--- config.mk ---
export PLATFORM = asap7
export DESIGN_NAME = mem_port_arbiter_flat
export DESIGN_NICKNAME = d
export VERILOG_FILES = /design/src/rtl/mem_arb_pkg.sv /design/src/rtl/mem_port_arbiter_if.sv /design/src/rtl/mem_arb_watchdog.sv /design/src/rtl/mem_port_arbiter.sv /design/src/flat_wrapper.sv
export SDC_FILE = /design/constraint.sdc
export NUM_CORES = 1
export LEC_CHECK = 0
export CORE_ASPECT_RATIO = 2
export CORE_UTILIZATION = 65
export CORNER = TC
export DETAILED_ROUTE_END_ITERATION = 10
export DONT_BUFFER_PORTS = 1
export PLACE_DENSITY_LB_ADDON = 0.2
export SLEW_MARGIN = 20
export SYNTH_ARGS = -nofsm -noshare
export SYNTH_HDL_FRONTEND = slang
export SYNTH_SLANG_ARGS = --single-unit
--- constraint.sdc ---
# times in ps, capacitances in fF
create_clock -name clk_i -period 400 [get_ports clk_i]
set_input_delay 60 -clock clk_i [delete_from_list [all_inputs] [get_ports clk_i]]
set_output_delay 60 -clock clk_i [all_outputs]
set_load 0.5 [all_outputs]
--- src/rtl/mem_arb_pkg.sv ---
// mem_arb_pkg: shared state/owner types and default sizes for mem_port_arbiter
package mem_arb_pkg;
    localparam int DEF_ADDR_W        = 32;
    localparam int DEF_DATA_W        = 32;
    localparam int DEF_TIMEOUT_CYC   = 64;
    localparam int DEF_MAX_DM_STREAK = 4;
    typedef enum logic [1:0] {IDLE, BUSY, DONE} state_t;
    typedef enum logic {OWN_IF, OWN_DM} owner_t;
endpackage

--- src/rtl/mem_port_arbiter_if.sv ---
// mem_port_arbiter_if: IF/MEM requester, memory-side and status signals of mem_port_arbiter
interface mem_port_arbiter_if
    import mem_arb_pkg::*;
#(
    parameter int ADDR_W = DEF_ADDR_W,
    parameter int DATA_W = DEF_DATA_W
);
    logic              if_req_i;
    logic [ADDR_W-1:0] if_addr_i;
    logic [DATA_W-1:0] if_rdata_o;
    logic              if_ready_o;
    logic              if_stall_o;
    logic              dm_req_i;
    logic              dm_we_i;
    logic [ADDR_W-1:0] dm_addr_i;
    logic [DATA_W-1:0] dm_wdata_i;
    logic [DATA_W-1:0] dm_rdata_o;
    logic              dm_ready_o;
    logic              dm_stall_o;
    logic              mem_req_o;
    logic              mem_we_o;
    logic [ADDR_W-1:0] mem_addr_o;
    logic [DATA_W-1:0] mem_wdata_o;
    logic [DATA_W-1:0] mem_rdata_i;
    logic              mem_ack_i;
    logic              err_o;
    modport slave (
        input  if_req_i, if_addr_i, dm_req_i, dm_we_i, dm_addr_i, dm_wdata_i, mem_rdata_i, mem_ack_i,
        output if_rdata_o, if_ready_o, if_stall_o, dm_rdata_o, dm_ready_o, dm_stall_o,
               mem_req_o, mem_we_o, mem_addr_o, mem_wdata_o, err_o
    );
    modport master (
        output if_req_i, if_addr_i, dm_req_i, dm_we_i, dm_addr_i, dm_wdata_i, mem_rdata_i, mem_ack_i,
        input  if_rdata_o, if_ready_o, if_stall_o, dm_rdata_o, dm_ready_o, dm_stall_o,
               mem_req_o, mem_we_o, mem_addr_o, mem_wdata_o, err_o
    );
endinterface

--- src/rtl/mem_arb_watchdog.sv ---
// mem_arb_watchdog: saturating access timer; expire_o marks the TIMEOUT_CYC-th enabled cycle
module mem_arb_watchdog #(
    parameter int TIMEOUT_CYC = 64
) (
    input  logic clk_i,
    input  logic rst_i,
    input  logic clr_i,
    input  logic en_i,
    output logic expire_o
);
    localparam int CW = $clog2(TIMEOUT_CYC);
    localparam logic [CW-1:0] LAST = CW'(TIMEOUT_CYC - 1);
    logic [CW-1:0] cnt_q, cnt_d;
    always_comb cnt_d = clr_i ? '0 : (en_i && cnt_q != LAST) ? cnt_q + 1'b1 : cnt_q;
    always_ff @(posedge clk_i or negedge rst_i) begin
        if (!rst_i) cnt_q <= '0;
        else        cnt_q <= cnt_d;
    end
    assign expire_o = en_i & (cnt_q == LAST);
endmodule

--- src/rtl/mem_port_arbiter.sv ---
// mem_port_arbiter: one single-port memory shared by IF and MEM, DM-first, watchdog per access.
// Define ARB_FAIR_EN to hand IF the grant after MAX_DM_STREAK DM grants made while IF waited.
module mem_port_arbiter
    import mem_arb_pkg::*;
#(
    parameter int ADDR_W        = DEF_ADDR_W,
    parameter int DATA_W        = DEF_DATA_W,
    parameter int TIMEOUT_CYC   = DEF_TIMEOUT_CYC,
    parameter int MAX_DM_STREAK = DEF_MAX_DM_STREAK
) (
    input logic               clk_i,
    input logic               rst_i,
    mem_port_arbiter_if.slave bus
);
    state_t            state_q;
    owner_t            owner_q;
    logic              mem_req_q, mem_we_q, if_ready_q, dm_ready_q, err_q;
    logic [ADDR_W-1:0] mem_addr_q;
    logic [DATA_W-1:0] mem_wdata_q, if_rdata_q, dm_rdata_q, rdata_d;
    logic              any_req, grant_dm, expire, fin;

    assign any_req = bus.if_req_i | bus.dm_req_i;
    assign fin     = bus.mem_ack_i | expire;
    assign rdata_d = bus.mem_ack_i ? bus.mem_rdata_i : '0;

`ifdef ARB_FAIR_EN
    localparam int STREAK_W = $clog2(MAX_DM_STREAK + 1);
    logic [STREAK_W-1:0] streak_q;
    always_comb grant_dm = bus.dm_req_i & ~(bus.if_req_i & (streak_q == STREAK_W'(MAX_DM_STREAK)));
    always_ff @(posedge clk_i or negedge rst_i) begin
        if (!rst_i)                         streak_q <= '0;
        else if (state_q == IDLE && any_req) streak_q <= !grant_dm ? '0 : bus.if_req_i ? streak_q + 1'b1 : streak_q;
    end
`else
    always_comb grant_dm = bus.dm_req_i;
`endif

    mem_arb_watchdog #(.TIMEOUT_CYC(TIMEOUT_CYC)) u_wd (
        .clk_i   (clk_i),
        .rst_i   (rst_i),
        .clr_i   (state_q != BUSY),
        .en_i    (state_q == BUSY),
        .expire_o(expire)
    );

    always_ff @(posedge clk_i or negedge rst_i) begin
        if (!rst_i) begin
            state_q     <= IDLE;
            owner_q     <= OWN_IF;
            mem_req_q   <= 1'b0;
            mem_we_q    <= 1'b0;
            mem_addr_q  <= '0;
            mem_wdata_q <= '0;
            if_rdata_q  <= '0;
            dm_rdata_q  <= '0;
            if_ready_q  <= 1'b0;
            dm_ready_q  <= 1'b0;
            err_q       <= 1'b0;
        end else begin
            if_ready_q <= 1'b0;
            dm_ready_q <= 1'b0;
            case (state_q)
                IDLE: if (any_req) begin
                    state_q     <= BUSY;
                    owner_q     <= grant_dm ? OWN_DM : OWN_IF;
                    mem_req_q   <= 1'b1;
                    mem_we_q    <= grant_dm & bus.dm_we_i;
                    mem_addr_q  <= grant_dm ? bus.dm_addr_i : bus.if_addr_i;
                    mem_wdata_q <= grant_dm ? bus.dm_wdata_i : '0;
                end
                BUSY: if (fin) begin
                    state_q   <= DONE;
                    mem_req_q <= 1'b0;
                    mem_we_q  <= 1'b0;
                    err_q     <= err_q | ~bus.mem_ack_i;
                    if (owner_q == OWN_DM) begin
                        dm_rdata_q <= rdata_d;
                        dm_ready_q <= 1'b1;
                    end else begin
                        if_rdata_q <= rdata_d;
                        if_ready_q <= 1'b1;
                    end
                end
                default: state_q <= IDLE;
            endcase
        end
    end

    assign bus.mem_req_o   = mem_req_q;
    assign bus.mem_we_o    = mem_we_q;
    assign bus.mem_addr_o  = mem_addr_q;
    assign bus.mem_wdata_o = mem_wdata_q;
    assign bus.if_rdata_o  = if_rdata_q;
    assign bus.dm_rdata_o  = dm_rdata_q;
    assign bus.if_ready_o  = if_ready_q;
    assign bus.dm_ready_o  = dm_ready_q;
    assign bus.if_stall_o  = bus.if_req_i & ~if_ready_q;
    assign bus.dm_stall_o  = bus.dm_req_i & ~dm_ready_q;
    assign bus.err_o       = err_q;
endmodule

--- src/flat_wrapper.sv ---
// flat-port wrapper written by rule: the top's interface ports become plain ports
module mem_port_arbiter_flat import mem_arb_pkg::*;
#(
    parameter int ADDR_W        = DEF_ADDR_W,
    parameter int DATA_W        = DEF_DATA_W,
    parameter int TIMEOUT_CYC   = DEF_TIMEOUT_CYC,
    parameter int MAX_DM_STREAK = DEF_MAX_DM_STREAK
)
  (clk_i, rst_i, bus_if_req_i, bus_if_addr_i, bus_dm_req_i, bus_dm_we_i, bus_dm_addr_i, bus_dm_wdata_i, bus_mem_rdata_i, bus_mem_ack_i, bus_if_rdata_o, bus_if_ready_o, bus_if_stall_o, bus_dm_rdata_o, bus_dm_ready_o, bus_dm_stall_o, bus_mem_req_o, bus_mem_we_o, bus_mem_addr_o, bus_mem_wdata_o, bus_err_o);
  mem_port_arbiter_if #(.ADDR_W(ADDR_W), .DATA_W(DATA_W)) bus_i ();
  input logic clk_i;
  input logic rst_i;
  input wire logic [$bits(bus_i.if_req_i)-1:0] bus_if_req_i;
  input wire logic [$bits(bus_i.if_addr_i)-1:0] bus_if_addr_i;
  input wire logic [$bits(bus_i.dm_req_i)-1:0] bus_dm_req_i;
  input wire logic [$bits(bus_i.dm_we_i)-1:0] bus_dm_we_i;
  input wire logic [$bits(bus_i.dm_addr_i)-1:0] bus_dm_addr_i;
  input wire logic [$bits(bus_i.dm_wdata_i)-1:0] bus_dm_wdata_i;
  input wire logic [$bits(bus_i.mem_rdata_i)-1:0] bus_mem_rdata_i;
  input wire logic [$bits(bus_i.mem_ack_i)-1:0] bus_mem_ack_i;
  output wire logic [$bits(bus_i.if_rdata_o)-1:0] bus_if_rdata_o;
  output wire logic [$bits(bus_i.if_ready_o)-1:0] bus_if_ready_o;
  output wire logic [$bits(bus_i.if_stall_o)-1:0] bus_if_stall_o;
  output wire logic [$bits(bus_i.dm_rdata_o)-1:0] bus_dm_rdata_o;
  output wire logic [$bits(bus_i.dm_ready_o)-1:0] bus_dm_ready_o;
  output wire logic [$bits(bus_i.dm_stall_o)-1:0] bus_dm_stall_o;
  output wire logic [$bits(bus_i.mem_req_o)-1:0] bus_mem_req_o;
  output wire logic [$bits(bus_i.mem_we_o)-1:0] bus_mem_we_o;
  output wire logic [$bits(bus_i.mem_addr_o)-1:0] bus_mem_addr_o;
  output wire logic [$bits(bus_i.mem_wdata_o)-1:0] bus_mem_wdata_o;
  output wire logic [$bits(bus_i.err_o)-1:0] bus_err_o;
  assign bus_i.if_req_i = bus_if_req_i;
  assign bus_i.if_addr_i = bus_if_addr_i;
  assign bus_i.dm_req_i = bus_dm_req_i;
  assign bus_i.dm_we_i = bus_dm_we_i;
  assign bus_i.dm_addr_i = bus_dm_addr_i;
  assign bus_i.dm_wdata_i = bus_dm_wdata_i;
  assign bus_i.mem_rdata_i = bus_mem_rdata_i;
  assign bus_i.mem_ack_i = bus_mem_ack_i;
  assign bus_if_rdata_o = bus_i.if_rdata_o;
  assign bus_if_ready_o = bus_i.if_ready_o;
  assign bus_if_stall_o = bus_i.if_stall_o;
  assign bus_dm_rdata_o = bus_i.dm_rdata_o;
  assign bus_dm_ready_o = bus_i.dm_ready_o;
  assign bus_dm_stall_o = bus_i.dm_stall_o;
  assign bus_mem_req_o = bus_i.mem_req_o;
  assign bus_mem_we_o = bus_i.mem_we_o;
  assign bus_mem_addr_o = bus_i.mem_addr_o;
  assign bus_mem_wdata_o = bus_i.mem_wdata_o;
  assign bus_err_o = bus_i.err_o;
  mem_port_arbiter #(.ADDR_W(ADDR_W), .DATA_W(DATA_W), .TIMEOUT_CYC(TIMEOUT_CYC), .MAX_DM_STREAK(MAX_DM_STREAK)) u_core (.clk_i(clk_i), .rst_i(rst_i), .bus(bus_i));
endmodule
Word-level counts from Yosys, hierarchy flattened --
Index checks and enable logic that the tools add are counted.
Storage, ports and cells: bits in registers 142, input port bits 134, logic and storage cells 60
Cells by class: add/subtract/negate cells 1, eq/ne operators 6, mux-type cells 20, bitwise gates (word level) 11, reduce and logical (&&, ||, !) cells 10
Operators with widths (count):
- 32-bit 2-to-1 mux | 3
- 6-bit 2-to-1 mux | 2
- 1-bit 2-to-1 mux | 10
- 3-bit AND reduction | 3
- 6-bit by 1-bit adder with 6-bit output (second input constant) | 1
- 6-bit == test (second input constant) | 1
- 2-bit by 1-bit != test with 1-bit output (second input constant) | 3
- 6-bit != test (second input constant) | 1
- 2-bit AND reduction | 3
- 1-bit AND | 4
- 2-bit 2-to-1 mux | 2
- 1-bit NOT | 4
- 1-bit one-hot mux with 2 select lines | 2
- 2-bit one-hot mux with 2 select lines | 1
- 2-bit nonzero test | 2
- 1-bit bitwise OR | 3
- 2-bit by 1-bit == test with 1-bit output (second input constant) | 1
- 2-bit zero test | 1
- 1-bit logical AND | 1

Longest topological paths before layout --
Gate-level depths: netlist of run 1.
word-level depth 5, mapped depth 6

By module --
From an unflattened synthesis of run 1, not the netlist that was laid out.
Second synthesis, totals: cells, all modules 670, area total of the unflattened synthesis 97.292 um^2
Modules (own cells, without submodules):
- mem_port_arbiter | times used 1, cells an instance 638, area each 92.612 um^2, seq. area each 51.555 um^2
- mem_arb_watchdog | times used 1, cells an instance 32, area each 4.680 um^2, seq. area each 2.274 um^2

Least setup slack after synthesis of run 1 --
Ideal clock, no wire load.
kind reg2reg, start reg u_core.u_wd.cnt_q[0], end reg u_core.dm_rdata_q[22] (netlist: u_core.bus.dm_rdata_o[22]), arrival 239.4 ps, data required time 391.3 ps, slack 151.9 ps, stages on the path, launching flop included 7, buffers on the path 2, clock period less this slack 248.1 ps, cells stage by stage DFFASRHQNx1 OR4x1 BUFx6f OAI21x1 NAND2x2 BUFx6f AO32x1
On the way: longest elaborated chain between the ends 4
RTL lines:
- from (decl) | RTL line mem_arb_watchdog.sv:13 | logic [CW-1:0] cnt_q, cnt_d;
- from (signal assigned) | RTL line mem_arb_watchdog.sv:17 | else cnt_q <= cnt_d;
- 6-bit == test | RTL line mem_arb_watchdog.sv:19 | assign expire_o = en_i & (cnt_q == LAST);
- 1-bit AND | RTL line mem_arb_watchdog.sv:19
- 1-bit bitwise OR | RTL line mem_port_arbiter.sv:23 | assign fin = bus.mem_ack_i | expire;
- 3-bit AND reduction (no source line)
- to (signal assigned) | RTL line mem_port_arbiter.sv:77 | dm_rdata_q <= rdata_d;
- to (decl) | RTL line mem_port_arbiter.sv:19 | logic [DATA_W-1:0] mem_wdata_q, if_rdata_q, dm_rdata_q, rdata_d;
No other way between the ends. A chain may end at the register's enable or synchronous reset.

Worst setup path in the final report of run 1 --
start reg u_core.state_q[1], end reg u_core.mem_addr_q[13] (netlist: u_core.bus.mem_addr_o[13])
On the way: longest elaborated chain between the ends 2
RTL lines:
- from (decl) | RTL line mem_port_arbiter.sv:15 | state_t state_q;
- from (signal assigned) | RTL line mem_port_arbiter.sv:48 | state_q <= IDLE;
- from (signal assigned) | RTL line mem_port_arbiter.sv:64 | state_q <= BUSY;
- from (signal assigned) | RTL line mem_port_arbiter.sv:72 | state_q <= DONE;
- 2-bit zero test | RTL line mem_port_arbiter.sv:62 | case (state_q)
- 2-bit AND reduction (no source line)
- to (signal assigned) | RTL line mem_port_arbiter.sv:68 | mem_addr_q <= grant_dm ? bus.dm_addr_i : bus.if_addr_i;
- to (decl) | RTL line mem_port_arbiter.sv:18 | logic [ADDR_W-1:0] mem_addr_q;
No other way between the ends.

==> results of run 1 <==
## cells by family (layout without fill, tap and decap cells)
group / Yosys count / count (layout) / share of synthesized area, %
xor gates and xnor gates: 1 / 1 / 0.1776
DFF: 142 / 142 / 59.61
buffers and inverters: 217 / 417 / 12.50
other: 1 / 142 / 0.04843
AOI/OAI and AO/OA: 174 / 174 / 22.30
and+or+nand+nor: 54 / 54 / 5.376
## area by class of cell
type / count / area share (%)
clock inverters: 12 / 1.402
clock buffers: 20 / 3.338
inverters: 173 / 6.440
tie cells: 142 / 5.286
flip-flops and latches: 142 / 45.81
multi-input cells: 229 / 21.40
well taps: 122 / 3.028
repair buffers: 212 / 13.29
## metal layers
layer / share of wire [%] / GRT usage [%] / wire length (µm)
M7: 0 / 0 / 0
M6: 0 / 0 / 0
M5: 6.9 / 6.089 / 167
M4: 17 / 6.225 / 407
M3: 52 / 30.55 / 1269
M2: 24 / 25.94 / 588
## placed cells by master (no fill, tap or decap)
cell type     count
OAI21x1           3
BUFx8             3
DFFASRHQNx1     142
NOR2x1            2
AO21x1            3
OR3x1             2
OR4x1             1
INVx4             2
BUFx4             1
INVx5             4
XOR2x2            1
NAND2x1          35
BUFx3             4
OR2x2             2
AOI21x1          32
AO32x1           98
OA21x2            5
TIEHIx1         142
AND3x1            4
AND2x2            6
BUFx2           207
BUFx10           17
OA211x2          33
NAND2x2           2
INVx1           173
CKINVDCx5p33      2
INVx6             3
INVx3             1
## state kept, by name (all words and copies together), names as in the netlist
| signal | count |
|---|---|
| u_core.bus.dm_rdata_o | 32 |
| u_core.bus.dm_ready_o | 1 |
| u_core.bus.err_o | 1 |
| u_core.bus.if_rdata_o | 32 |
| u_core.bus.if_ready_o | 1 |
| u_core.bus.mem_addr_o | 32 |
| u_core.bus.mem_req_o | 1 |
| u_core.bus.mem_wdata_o | 32 |
| u_core.bus.mem_we_o | 1 |
| u_core.owner_q | 1 |
| u_core.state_q | 2 |
| u_core.u_wd.cnt_q | 6 |
## worst paths after layout
check | from | cells past startpoint | endpoint
setup / recovery | u_core.state_q[1]$_DFFE_PN0P_ | 5 | u_core.bus.mem_addr_o[13]$_DFFE_PN0P_
hold / removal | rst_i | 2 | u_core.bus.mem_addr_o[20]$_DFFE_PN0P_
setup reg to reg | u_core.state_q[1]$_DFFE_PN0P_ | 5 | u_core.bus.mem_addr_o[13]$_DFFE_PN0P_
hold reg to reg | u_core.bus.mem_addr_o[8]$_DFFE_PN0P_ | 1 | u_core.bus.mem_addr_o[8]$_DFFE_PN0P_
max in group asynchronous | rst_i | 2 | u_core.bus.dm_rdata_o[21]$_DFFE_PN0P_
min in group clk_i | bus_if_addr_i[1] | 3 | u_core.bus.mem_addr_o[1]$_DFFE_PN0P_
## power by group
group	internal (W)	total [W]	leakage, nW	switching [W]
logic	0.000292	0.000644	39.1	0.000351
clock network	0.000220	0.000405	7.35	0.000186
registers	0.000681	0.000775	24.0	0.0000941
## repair_timing
action                                 4_1_cts  5_1_grt
setup endpoints to repair                    0        0
endpoints found under the hold margin      270       79
hold buffers                               170       38
## critical path, delay by kind of cell (launching register included)
| family | cells | cell delay (ps) |
|---|---|---|
| flops | 1 | 75 |
| buf+inv | 1 | 23 |
| compound gates | 3 | 145 |
| simple gates | 1 | 67 |
## stage by stage
step	setup slack, ps	instance area [µm²]	instances	utilization, %
2_1_floorplan	151.9	96.48	730	-
3_3_place_gp	97.26	96.67	812	71.04
3_5_place_dp	89.52	96.67	812	71.04
4_1_cts	73.14	114.7	1014	84.31
5_1_grt	55.16	117.5	1052	86.35
6_report	61.97	117.5	1052	86.35
==> flow_summary.ini, run 1 <==
[critical_path]
r2r_slack_ps = 62
required_ps = 461
worst_setup_path_start_kind = flip-flop
cp_max_fo = 35
crit_type = reg -> reg
cp_cell_sequence = AND2x2 > OA21x2 > OA211x2 > BUFx2 > AOI21x1
cp_slowest_cell = DFFASRHQNx1
end_kind = flip-flop
cpPeakStageDelay_ps = 75
critPathArrivalTime_ps = 399

[timing]
tightest_slew_ps = 327.0
finalHoldViolCount = 4
clock-skew-final_ps = 5.980
period_share_pct = 84.51
whs_ps = -5.509
finalSetupViolCount = 0
maxSlewViolCount = 20
relSlewSlack_pct = -2.173
rsz0062_at_grt = false
timing.fmax_ghz = 2.958
fin_crit_ps = 338.0
timing.setup.tns_ps = 0

[synthesis]
synth_top_area_share_pct = 59.61
synth_most_common_cell = INVx1
synth_seq_area_share_pct = 59.61
yosys.area.top_type = DFFASRHQNx1
synth_top_flop_cell = DFFASRHQNx1
avgSynthCellArea_um2 = 0.1533
async_flop_share_pct = 100.0
synth_area_um2 = 90.31
yosys_warnings = 1
synth_top_cells_by_count = INVx1, DFFASRHQNx1, AO32x1, BUFx2, NAND2x1
synth.top_cells.by_area = DFFASRHQNx1, AO32x1, INVx1
ys_ff_latch = 142
ys_types = 20
synth_cells = 589

[drt]
avgViaCountPerCell = 7.101
ant_nets = 0
first_pass_iters = 4
routed-via-count = 7470
drt_wl_total_um = 2433
post_drt_wl_per_cell_um = 2.313
drt_iter0_drc = 298
remaining_drc_errors = 0

[placement]
place.port_buffers = 0
dp_hpwl_um = 1500
place.gp.congestion = 0.5785

[layout]
diodes = 0
syn_to_final_growth_pct = 30.11
fillers = 482
multi_input_area_um2 = 25.15
fin_nets = 1051
seq_area_um2 = 53.83
drive_gt1_share_pct = 31.51

[clock_tree]
cts.path.max_buffers = 2
worstSkewPairLatency_ps = 84
cts_made_buffers = 17
cts_setup_buffers = 0
h-tree-depth = 4
cts_tree = built
cts.clk_slew.worst_paths_ps = 16
cts.sinks = 142
root_buffer = BUFx4

[global_routing]
grt-ovfl-total = 0
grt_pass1_wl_um = 3436
grt.total_usage_pct = 13.99
grt_max_degree = 143
grt_pass1_vias = 6832

[job]
drv_cap = 0

[power_and_ir_drop]
leakage_nw = 70.53
total_power_w = 0.001824
ir_drop_v = 0.006387
power.density_nw_per_um2 = 15520

[outcome]
status = complete, but fails checks
violations = negative hold slack, max-slew violations

[floorplan]
die_y_um = 18.67
start_util_pct = 66.37
die_width_um = 10.33
pin_count = 269
rows = 61
core_area_um2 = 136.1
die_area_um2 = 192.9

[hold_path]
hold_path_class = in -> async
Note: power is estimated with default switching activity, not from simulation.
==> run 2: changes to the inputs <==
--- a/config.mk
+++ b/config.mk
@@ -6,7 +6,7 @@
 export NUM_CORES = 1
 export LEC_CHECK = 0
 export CORE_ASPECT_RATIO = 2
-export CORE_UTILIZATION = 65
+export CORE_UTILIZATION = 63
 export CORNER = TC
 export DETAILED_ROUTE_END_ITERATION = 10
 export DONT_BUFFER_PORTS = 1
==> constraint.sdc (replaced) <==
# times in ps, capacitances in fF
create_clock -name clk_i -period 330 [get_ports clk_i]
set_input_delay 49.5 -clock clk_i [delete_from_list [all_inputs] [get_ports clk_i]]
set_output_delay 49.5 -clock clk_i [all_outputs]
set_load 0.5 [all_outputs]
==> flow_summary.ini, run 2 (synthesis results as in run 1) <==
[critical_path]
cp_slowest_cell = DFFASRHQNx1
worst_setup_path_start_kind = flip-flop
critPathArrivalTime_ps = 400
required_ps = 408
cp_max_fo = 33
crit_type = reg -> reg
cp_cell_sequence = OR4x1 > OAI21x1 > NAND2x2 > AO32x1 > BUFx2
end_kind = flip-flop
cpPeakStageDelay_ps = 77

[power_and_ir_drop]
power.density_nw_per_um2 = 19040
leakage_nw = 74.47
ir_drop_v = 0.008413

[global_routing]
grt_max_degree = 143
grt_use_m4_pct = 6.305
grt-ovfl-total = 0
grt_pass1_vias = 6651
grt.total_usage_pct = 14.25
m2_usage_pct = 26.30
top_usage_layer = M3
grt_util_m3_pct = 29.99
grt_pass1_wl_um = 3561

[layout]
final_common_cell = BUFx2
final_cells = 1094
drive_gt1_share_pct = 34.33
fin_nets = 1092
fillers = 507
diodes = 0
syn_to_final_growth_pct = 33.47
final_cell_mix = BUFx2, INVx1, DFFASRHQNx1, TIEHIx1, AO32x1
utilization_pct = 85.47

[drt]
avgViaCountPerCell = 6.941
ant_nets = 0
first_pass_iters = 4
drt_iter0_drc = 334
drt_wl_total_um = 2517
remaining_drc_errors = 0
routed-via-count = 7594
post_drt_wl_per_cell_um = 2.301

[timing]
period_share_pct = 97.54
tightest_slew_ps = 221.6
timing.setup.tns_ps = 0
rsz0062_at_grt = false
finalSetupViolCount = 0
maxSlewViolCount = 0
clock-skew-final_ps = 5.109
fin_crit_ps = 321.9
timing.fmax_ghz = 3.107
whs_ps = 3.086
relSlewSlack_pct = 30.76
finalHoldViolCount = 0

[placement]
place.port_buffers = 0
dp_hpwl_um = 1469
place.gp.congestion = 0.5831
placed_cells = 815

[clock_tree]
cts_tree = built
cts.sinks = 142
h-tree-depth = 4
worstSkewPairLatency_ps = 84
cts_setup_buffers = 0
root_buffer = BUFx4
cts.clk_slew.worst_paths_ps = 16
cts_made_buffers = 17
hold_buffers = 171
cts.path.max_buffers = 2

[floorplan]
die_width_um = 10.47
core_area_um2 = 141.0
die_y_um = 18.93
pin_count = 269
start_util_pct = 64.04
die_area_um2 = 198.1
rows = 62

[outcome]
status = completed

[job]
drv_cap = 0

[hold_path]
hold_path_class = in -> reg
==> run 2: cell types whose count changed in the layout (fill, tap and decap cells not counted), sizes merged <==
cell	previous run	this run
CKINVDC	2	0
INV	183	181
BUF	232	276
==> run 2: path summary, 6_finish.rpt <==
kind                                                  startpoint                                     end  slack (ps)  cells after the start
min in group asynchronous                                  rst_i   u_core.bus.mem_addr_o[22]$_DFFE_PN0P_           6                      3
min reg2reg                u_core.bus.mem_addr_o[31]$_DFFE_PN0P_   u_core.bus.mem_addr_o[31]$_DFFE_PN0P_          57                      1
max in group asynchronous                                  rst_i  u_core.bus.mem_wdata_o[10]$_DFFE_PN0P_         202                      4
min                                             bus_dm_addr_i[7]    u_core.bus.mem_addr_o[7]$_DFFE_PN0P_           3                      4
max reg2reg                     u_core.u_wd.cnt_q[0]$_DFFE_PN0P_   u_core.bus.dm_rdata_o[28]$_DFFE_PN0P_           8                      5
max                             u_core.u_wd.cnt_q[0]$_DFFE_PN0P_   u_core.bus.dm_rdata_o[28]$_DFFE_PN0P_           8                      5
==> run 2: layout make-up <==
class                           instances  area (µm²)  share of cell area [%]
Timing Repair Buffer                  253       19.20                   15.93
Sequential cell                       142       53.83                   44.66
Tap cell                              124       3.616                   3.000
Clock buffer                           23       4.301                   3.568
Inverter                              173       7.567                   6.278
Tie cell                              142       6.211                   5.153
Multi-Input combinational cell        229       25.15                   20.87
Clock inverter                          8      0.6561                  0.5443
==> run 2: power breakdown <==
| group | internal (W) | switching [W] | total (W) | leakage (nW) |
|---|---|---|---|---|
| clock network | 0.000276 | 0.000201 | 0.000477 | 7.07 |
| registers | 0.000825 | 0.000112 | 0.000937 | 24.0 |
| logic | 0.000424 | 0.000455 | 0.000880 | 43.4 |
| total | 0.00153 | 0.000769 | 0.00229 | 74.5 |
==> run 2: per-stage QoR <==
step | worst slack, ps | power, W | cell area [µm²]
after global routing | 1.308 | 0.002356 | 120.5
final | 8.134 | 0.002295 | 120.5
after global placement | 47.28 | 0.001527 | 96.93
after CTS | 17.02 | 0.002189 | 114.6
after floorplan | 81.87 | 0.001474 | 96.48
after detailed placement | 39.87 | 0.001549 | 96.93
==> run 2: routing by layer <==
| layer | vias up | part of all wire, % | wire [µm] |
|---|---|---|---|
| M6 | 0 | 0.079 | 2 |
| M7 | - | 0 | 0 |
| M3 | 993 | 52 | 1315 |
| M5 | 3 | 7.7 | 195 |
| M2 | 3840 | 23 | 576 |
| M1 | 2566 | - | - |
| M4 | 192 | 17 | 428 |
==> run 2: critical path: cells and delay by family, from the launching register on <==
kind | cells | cell delay, ps
and+or+nand+nor | 2 | 112
buffers and inverters | 1 | 22
DFF | 1 | 77
AOI/OAI and AO/OA | 2 | 95
